[config.mk]
export PLATFORM = ihp-sg13g2
export DESIGN_NAME = oka_mul_seq
export DESIGN_NICKNAME = d
export VERILOG_FILES = /design/src/rtl/oka_pkg.sv /design/src/rtl/gf2_digit_mul.sv /design/src/rtl/oka_mul_seq.sv
export SDC_FILE = /design/constraint.sdc
export NUM_CORES = 2
export LEC_CHECK = 0
export BUFFER_PORTS_ARGS = -buffer_cell sg13g2_buf_2
export CORE_MARGIN = 20
export CORE_UTILIZATION = 50
export DETAILED_ROUTE_END_ITERATION = 10
export HOLD_SLACK_MARGIN = 0.15
export PLACE_DENSITY = 0.67
export SYNTH_ARGS = -nofsm -noshare
export SYNTH_HDL_FRONTEND = slang
export SYNTH_HIERARCHICAL = 1
export SYNTH_SLANG_ARGS = --single-unit
[constraint.sdc]
create_clock -name clk -period 3.25 [get_ports clk]
set_input_delay 0.4875 -clock clk [delete_from_list [all_inputs] [get_ports clk]]
set_output_delay 0.4875 -clock clk [all_outputs]
set_load 0.05 [all_outputs]
[src/rtl/oka_pkg.sv]
// Shared definitions for the sequential overlap-free Karatsuba GF(2)[x]
// multiplier: FSM state encoding and the elaboration-time helpers that
// derive the half-operand width H and the per-half-product cycle count K.
package oka_pkg;

    typedef enum logic [2:0] {
        IDLE,
        MUL_E,
        MUL_O,
        MUL_M,
        COMB,
        DONE
    } state_t;

    // ceil(log2(v)); clog2(1) = 0.
    function automatic int clog2(input int v);
        int r;
        r = 0;
        for (int i = 0; i < 31; i++) begin
            if ((1 << i) < v) r = i + 1;
        end
        return r;
    endfunction

    function automatic int ceil_div(input int n, input int d);
        return (n + d - 1) / d;
    endfunction

    // Half-operand width: even/odd split of an n-bit operand.
    function automatic int half_w(input int n);
        return (n + 1) / 2;
    endfunction

    // Cycles needed to run one H-bit half-product through a D-bit digit.
    function automatic int digit_cycles(input int n, input int d);
        return ceil_div(half_w(n), d);
    endfunction

endpackage

[src/rtl/gf2_digit_mul.sv]
// Combinational carry-less (GF(2)[x]) multiply of an H-bit operand by a
// D-bit digit.
//   a : H-bit operand
//   b : D-bit digit
//   p : H+D-1 bit carry-less product
module gf2_digit_mul #(
    parameter int H = 82,
    parameter int D = 8
) (
    input  logic [H-1:0]   a,
    input  logic [D-1:0]   b,
    output logic [H+D-2:0] p
);

    always_comb begin
        p = '0;
        for (int j = 0; j < D; j++) begin
            if (b[j]) p = p ^ ((H+D-1)'(a) << j);
        end
    end

endmodule

[src/rtl/oka_mul_seq.sv]
// Iterative overlap-free Karatsuba multiplier over GF(2)[x].
// Operands are split into even/odd-indexed halves; the three half-products
// Pe, Po, Pm are computed one after another on a shared H-by-D digit-serial
// multiplier and recombined by bit interleaving (no overlapping adds).
//   clk, rst_n          : clock, async active-low reset
//   a, b, in_valid      : operand pair, accepted when in_ready is high
//   in_ready            : high only in IDLE
//   y, out_valid        : unreduced 2N-1 bit product, held until out_ready
//   out_ready           : consumer accept
module oka_mul_seq
    import oka_pkg::*;
#(
    parameter int N = 163,
    parameter int D = 8
) (
    input  logic           clk,
    input  logic           rst_n,
    input  logic [N-1:0]   a,
    input  logic [N-1:0]   b,
    input  logic           in_valid,
    output logic           in_ready,
    output logic [2*N-2:0] y,
    output logic           out_valid,
    input  logic           out_ready
);

    localparam int H  = half_w(N);
    localparam int K  = digit_cycles(N, D);
    localparam int PW = 2*H - 1;           // half-product width
    localparam int MW = H + D - 1;         // digit-multiplier output width
    localparam int CW = (K > 1) ? clog2(K) : 1;
    localparam int YW = 2*N - 1;
    localparam int FW = 4*H - 1;           // interleaved width before trimming
    localparam logic [CW-1:0] I_LAST = CW'(K - 1);

    state_t          state;
    logic [N-1:0]    a_q, b_q;
    logic [CW-1:0]   i_q;
    logic [PW-1:0]   acc, pe, po, pm;

    // Odd N: the top odd half-bit falls off the operand and reads as 0.
    logic [2*H-1:0]  a_ext, b_ext;
    logic [H-1:0]    ae, ao, be, bo, op_a, op_b;
    logic [K*D-1:0]  op_b_pad;
    logic [D-1:0]    digit;
    logic [MW-1:0]   prod;
    logic [PW-1:0]   prod_x, part, acc_nxt;
    int              sh;

    always_comb begin
        a_ext = '0;
        b_ext = '0;
        a_ext[N-1:0] = a_q;
        b_ext[N-1:0] = b_q;
        ae = '0; ao = '0; be = '0; bo = '0;
        for (int k = 0; k < H; k++) begin
            ae[k] = a_ext[2*k];
            ao[k] = a_ext[2*k+1];
            be[k] = b_ext[2*k];
            bo[k] = b_ext[2*k+1];
        end
    end

    always_comb begin
        op_a = ae;
        op_b = be;
        case (state)
            MUL_O: begin op_a = ao;      op_b = bo;      end
            MUL_M: begin op_a = ae ^ ao; op_b = be ^ bo; end
            default: ;
        endcase
    end

    // Digits LSB first; the last digit is zero-padded when D does not divide H.
    always_comb begin
        op_b_pad = '0;
        op_b_pad[H-1:0] = op_b;
        sh = D * int'(i_q);
        digit = op_b_pad[sh +: D];
    end

    gf2_digit_mul #(.H(H), .D(D)) u_dmul (
        .a (op_a),
        .b (digit),
        .p (prod)
    );

    // MW <= PW since D <= H; bits shifted past PW are provably zero.
    always_comb begin
        prod_x = '0;
        prod_x[MW-1:0] = prod;
        part    = prod_x << sh;
        acc_nxt = acc ^ part;
    end

    // Recombination: y(x) = Pe(x^2) + x^2*Po(x^2) + x*Pc(x^2).
    logic [PW-1:0]   pc;
    logic [PW:0]     pe_x, po_sh;
    logic [FW-1:0]   y_full;

    always_comb begin
        pc     = pm ^ pe ^ po;
        pe_x   = {1'b0, pe};
        po_sh  = {po, 1'b0};
        y_full = '0;
        for (int k = 0; k < 2*H; k++) y_full[2*k]   = pe_x[k] ^ po_sh[k];
        for (int k = 0; k < PW; k++)  y_full[2*k+1] = pc[k];
    end

    // Odd N: the top interleaved bits are always zero and are dropped.
    generate
        if (FW > YW) begin : g_trim
            logic unused_top;
            assign unused_top = ^y_full[FW-1:YW];
        end
    endgenerate

    always_ff @(posedge clk or negedge rst_n) begin
        if (!rst_n) begin
            state     <= IDLE;
            in_ready  <= 1'b0;
            out_valid <= 1'b0;
            y         <= '0;
            a_q       <= '0;
            b_q       <= '0;
            i_q       <= '0;
            acc       <= '0;
            pe        <= '0;
            po        <= '0;
            pm        <= '0;
        end else begin
            case (state)
                IDLE: begin
                    if (in_valid && in_ready) begin
                        a_q      <= a;
                        b_q      <= b;
                        acc      <= '0;
                        i_q      <= '0;
                        in_ready <= 1'b0;
                        state    <= MUL_E;
                    end else begin
                        in_ready <= 1'b1;
                    end
                end
                MUL_E, MUL_O, MUL_M: begin
                    if (i_q == I_LAST) begin
                        acc <= '0;
                        i_q <= '0;
                        if (state == MUL_E) begin
                            pe    <= acc_nxt;
                            state <= MUL_O;
                        end else if (state == MUL_O) begin
                            po    <= acc_nxt;
                            state <= MUL_M;
                        end else begin
                            pm    <= acc_nxt;
                            state <= COMB;
                        end
                    end else begin
                        acc <= acc_nxt;
                        i_q <= i_q + CW'(1);
                    end
                end
                COMB: begin
                    y         <= y_full[YW-1:0];
                    out_valid <= 1'b1;
                    state     <= DONE;
                end
                DONE: begin
                    if (out_ready) begin
                        out_valid <= 1'b0;
                        in_ready  <= 1'b1;
                        state     <= IDLE;
                    end
                end
                default: state <= IDLE;
            endcase
        end
    end

endmodule

==> impl_metrics.csv <==
group,metric,value,unit
sta,tightest_slew,0.754,ns
routing,vias,63302,
logic_synthesis,synth_fp_nets,8184,
clock_network,clk_latency,0.47,ns
floorplanning,rows,140,
sta,hold_viol_final,0,
sta,skew,0.0586,ns
run,maxCapViolCount,0,
hold_path,worstHoldPathCells,2,
layout,final_nets,10281,
logic_synthesis,ys.flop_type,"dfrbpq_1",
placed_design,portBuffers,656,
placed_design,post_dp_cell_area,0.151,mm2
routing,drc,0,
layout,areaGrowthSynthToFinish,19.8,%
critical_path,critPathArrivalTime,3.81,ns
clock_network,cts_tree,"done",
logic_synthesis,synthSimpleGateAreaFrac,14.0,%
clock_network,cts_made_buffers,213,
sta,setup_slack,-0.277,ns
floorplanning,die_h,572,um
critical_path,r2r-end,"pm[155]",
grt,grt_antenna_before_repair,3,
routing,routedWlPerCell,34.2,um
placed_design,dp_hpwl,266000,um
grt,grtUsageTotal,12.8,%
critical_path,reg2reg_from,"state[0]",
logic_synthesis,synth_comb_area_leader,"simple AND/OR/NAND/NOR gates",
layout,drive_gt1_share,23.5,%
floorplanning,tap-cell-count,0,
sta,fmax,0.284,GHz
logic_synthesis,ys_seq_elements,1310,
logic_synthesis,synth_most_common_cell,"dfrbpq_1",
routing,dr.first_iter.drc_count,4168,
critical_path,cp-end-kind,"register",
sta,drv_fanout,1,
logic_synthesis,synth_area_leaders,"dfrbpq_1 (45%), xnor2_1 (8.9%), mux2_1 (7.0%)",
layout,nFillCells,13831,
critical_path,rrSetupSlack,-0.28,ns
routing,vias_per_cell,6.36,
floorplanning,die_area,0.328,mm2
logic_synthesis,synthCells,7854,
critical_path,reg2regPathDepth,23,
critical_path,cp-start-kind,"register",
hold_path,hold_path.startpoint,"y[32]",
critical_path,cp_max_fo,8,
floorplanning,core,0.281,mm2
logic_synthesis,synth_top_cell_by_area,"dfrbpq_1",
run_status,outcome,"finished, violations left",
logic_synthesis,synth_seq_area_share,45.3,%
floorplanning,die_w,572,um
logic_synthesis,synth-compound-area-share,10.6,%
sta,fin_crit,3.53,ns
clock_network,clock_path_buffers,4,
grt,grt_pass1_vias,63270,
routing,drt_pre_antenna_iters,5,
clock_network,cts.sinks,1310,
clock_network,path_clk_slew,0.03,ns
hold_path,hold_class,"reg -> reg",
clock_network,root_buffer,"buf_16",
grt,grt_pass1_wl,491000,um
clock_network,htreeDepth,5,
floorplanning,start_util,50.3,%
sta,setup_violations,424,
routing,routed_wl,340000,um
hold_path,min_to,"y[32]",
critical_path,path_class,"reg -> reg",
floorplanning,io-pin-count,657,
logic_synthesis,syn_area_per_cell,18.0,um2
routing,final_antenna_net_count,0,
sta,slew_viol_final,0,
grt,grt-ovfl-total,0,
logic_synthesis,synth.area.mux_share,8.88,%
layout,finalInstanceArea,0.170,mm2
logic_synthesis,synth_top_area_share,45.3,%
logic_synthesis,synth_cell_type_count,38,
sta,max-slew-margin-rel,69.9,%
logic_synthesis,synth-xor-area-share,11.9,%
logic_synthesis,syn_area,0.142,mm2
placed_design,place_ws,-0.591,ns
logic_synthesis,yosysWarnings,4,
grt,grt_start_max_net_pins,17,
critical_path,crit_required,3.54,ns
logic_synthesis,synthTopCellsByCount,"dfrbpq_1 (1310), o21ai_1 (1054), nand2_1 (987)",
placed_design,place_congestion,0.573,
sta,period_share,109,%
sta,hold_ws,0.279,ns
run_status,violations,"max-fanout violations, negative setup slack",
sta,rsz0062_at_grt,"yes",
[cells in the final DEF, fill, tap and decap left out, drive strengths merged, types with 101 or more instances in the layout]
cell,synthesis,final
inv,107,108
a21oi,292,292
xnor2,865,865
dlygate4sd3,0,327
xor2,300,300
nand3,123,123
o21ai,1054,1054
a22oi,101,101
nor2,196,196
mux2,558,558
dfrbpq,1310,1310
nand2,1590,1590
buf,815,2587
[worst max-delay path, stage by stage (launching register included)]
cell,delay [ns]
dfrbpq_2,0.23
buf_2,0.13
nand2_1,0.16
buf_1,0.15
a221oi_1,0.16
nor4_2,0.10
o21ai_1,0.20
nand3_1,0.16
buf_8,0.14
buf_8,0.09
buf_8,0.09
buf_8,0.09
buf_1,0.07
nand2_2,0.03
xor2_1,0.11
xnor2_1,0.12
xnor2_1,0.17
mux2_1,0.16
a22oi_1,0.09
o21ai_1,0.35
buf_2,0.20
nand2_2,0.08
xor2_1,0.14
o21ai_1,0.11
[per-stage QoR]
stage                     std cells  util, %  setup TNS, ns
after floorplan                7854        -              0
after global placement         9265     53.7        -135.44
after detailed placement       9267     53.7        -157.60
after CTS                      9807     59.2         -22.43
after global routing           9955     60.3        -200.93
final                          9955     60.3         -39.94
[registers in the layout, summed over array words and instances (netlist names)]
signal / cells
a_q: 163
acc: 163
b_q: 163
i_q: 4
in_ready: 1
out_valid: 1
pe: 163
pm: 162
po: 162
state: 3
y: 325
[area by class of cell]
| cell class | instances | area (um2) | area share (%) |
|---|---|---|---|
| clock buffers | 217 | 9840 | 5.80 |
| inverters | 107 | 593 | 0.350 |
| multi-input cells | 5622 | 65200 | 38.4 |
| clock inverters | 1 | 7.26 | 0.00428 |
| diodes | 1 | 5.44 | 0.00321 |
| flip-flops and latches | 1310 | 64200 | 37.8 |
| repair buffers | 2697 | 29800 | 17.6 |
[kinds of logic (layout without fill, tap and decap cells)]
| family | count (synthesis) | count (layout) |
|---|---|---|
| AO/OA/AOI/OAI | 1569 | 1569 |
| XOR/XNOR | 1165 | 1165 |
| buffers and inverters | 922 | 3022 |
| flip-flops | 1310 | 1310 |
| multiplexers | 622 | 622 |
| other | 0 | 1 |
| AND/OR/NAND/NOR | 2266 | 2266 |
[routing by layer]
layer   GRT usage [%]  vias up  wire length, um
Metal4          0.947       74            18200
Metal1              -    31430                -
Metal2           30.6    29750           172000
Metal5         0.0287        -              630
Metal3           20.6     2048           149000
[timing repair]
action	CTS	global route
pin swaps	78	250
resized for setup	121	270
setup buffers	44	122
hold buffers	280	47
endpoints found under the hold margin	280	50
endpoints found under the setup margin	542	540
[worst max-delay path by stage]
stage | end | cells after the start | from | slack [ns]
after floorplan | pm[100] | 24 | i_q[0] | 0.46
after global placement | po[145] | 22 | state[0] | -0.55
after detailed placement | pm[145] | 22 | state[0] | -0.59
after CTS | po[132] | 22 | state[2] | -0.19
after global routing | pm[159] | 23 | state[0] | -0.60
final | pm[155] | 23 | state[0] | -0.28
Power is left out: the tool's default activity adds up to more than one toggle a clock period on the data nets, which glitch-free logic cannot reach.
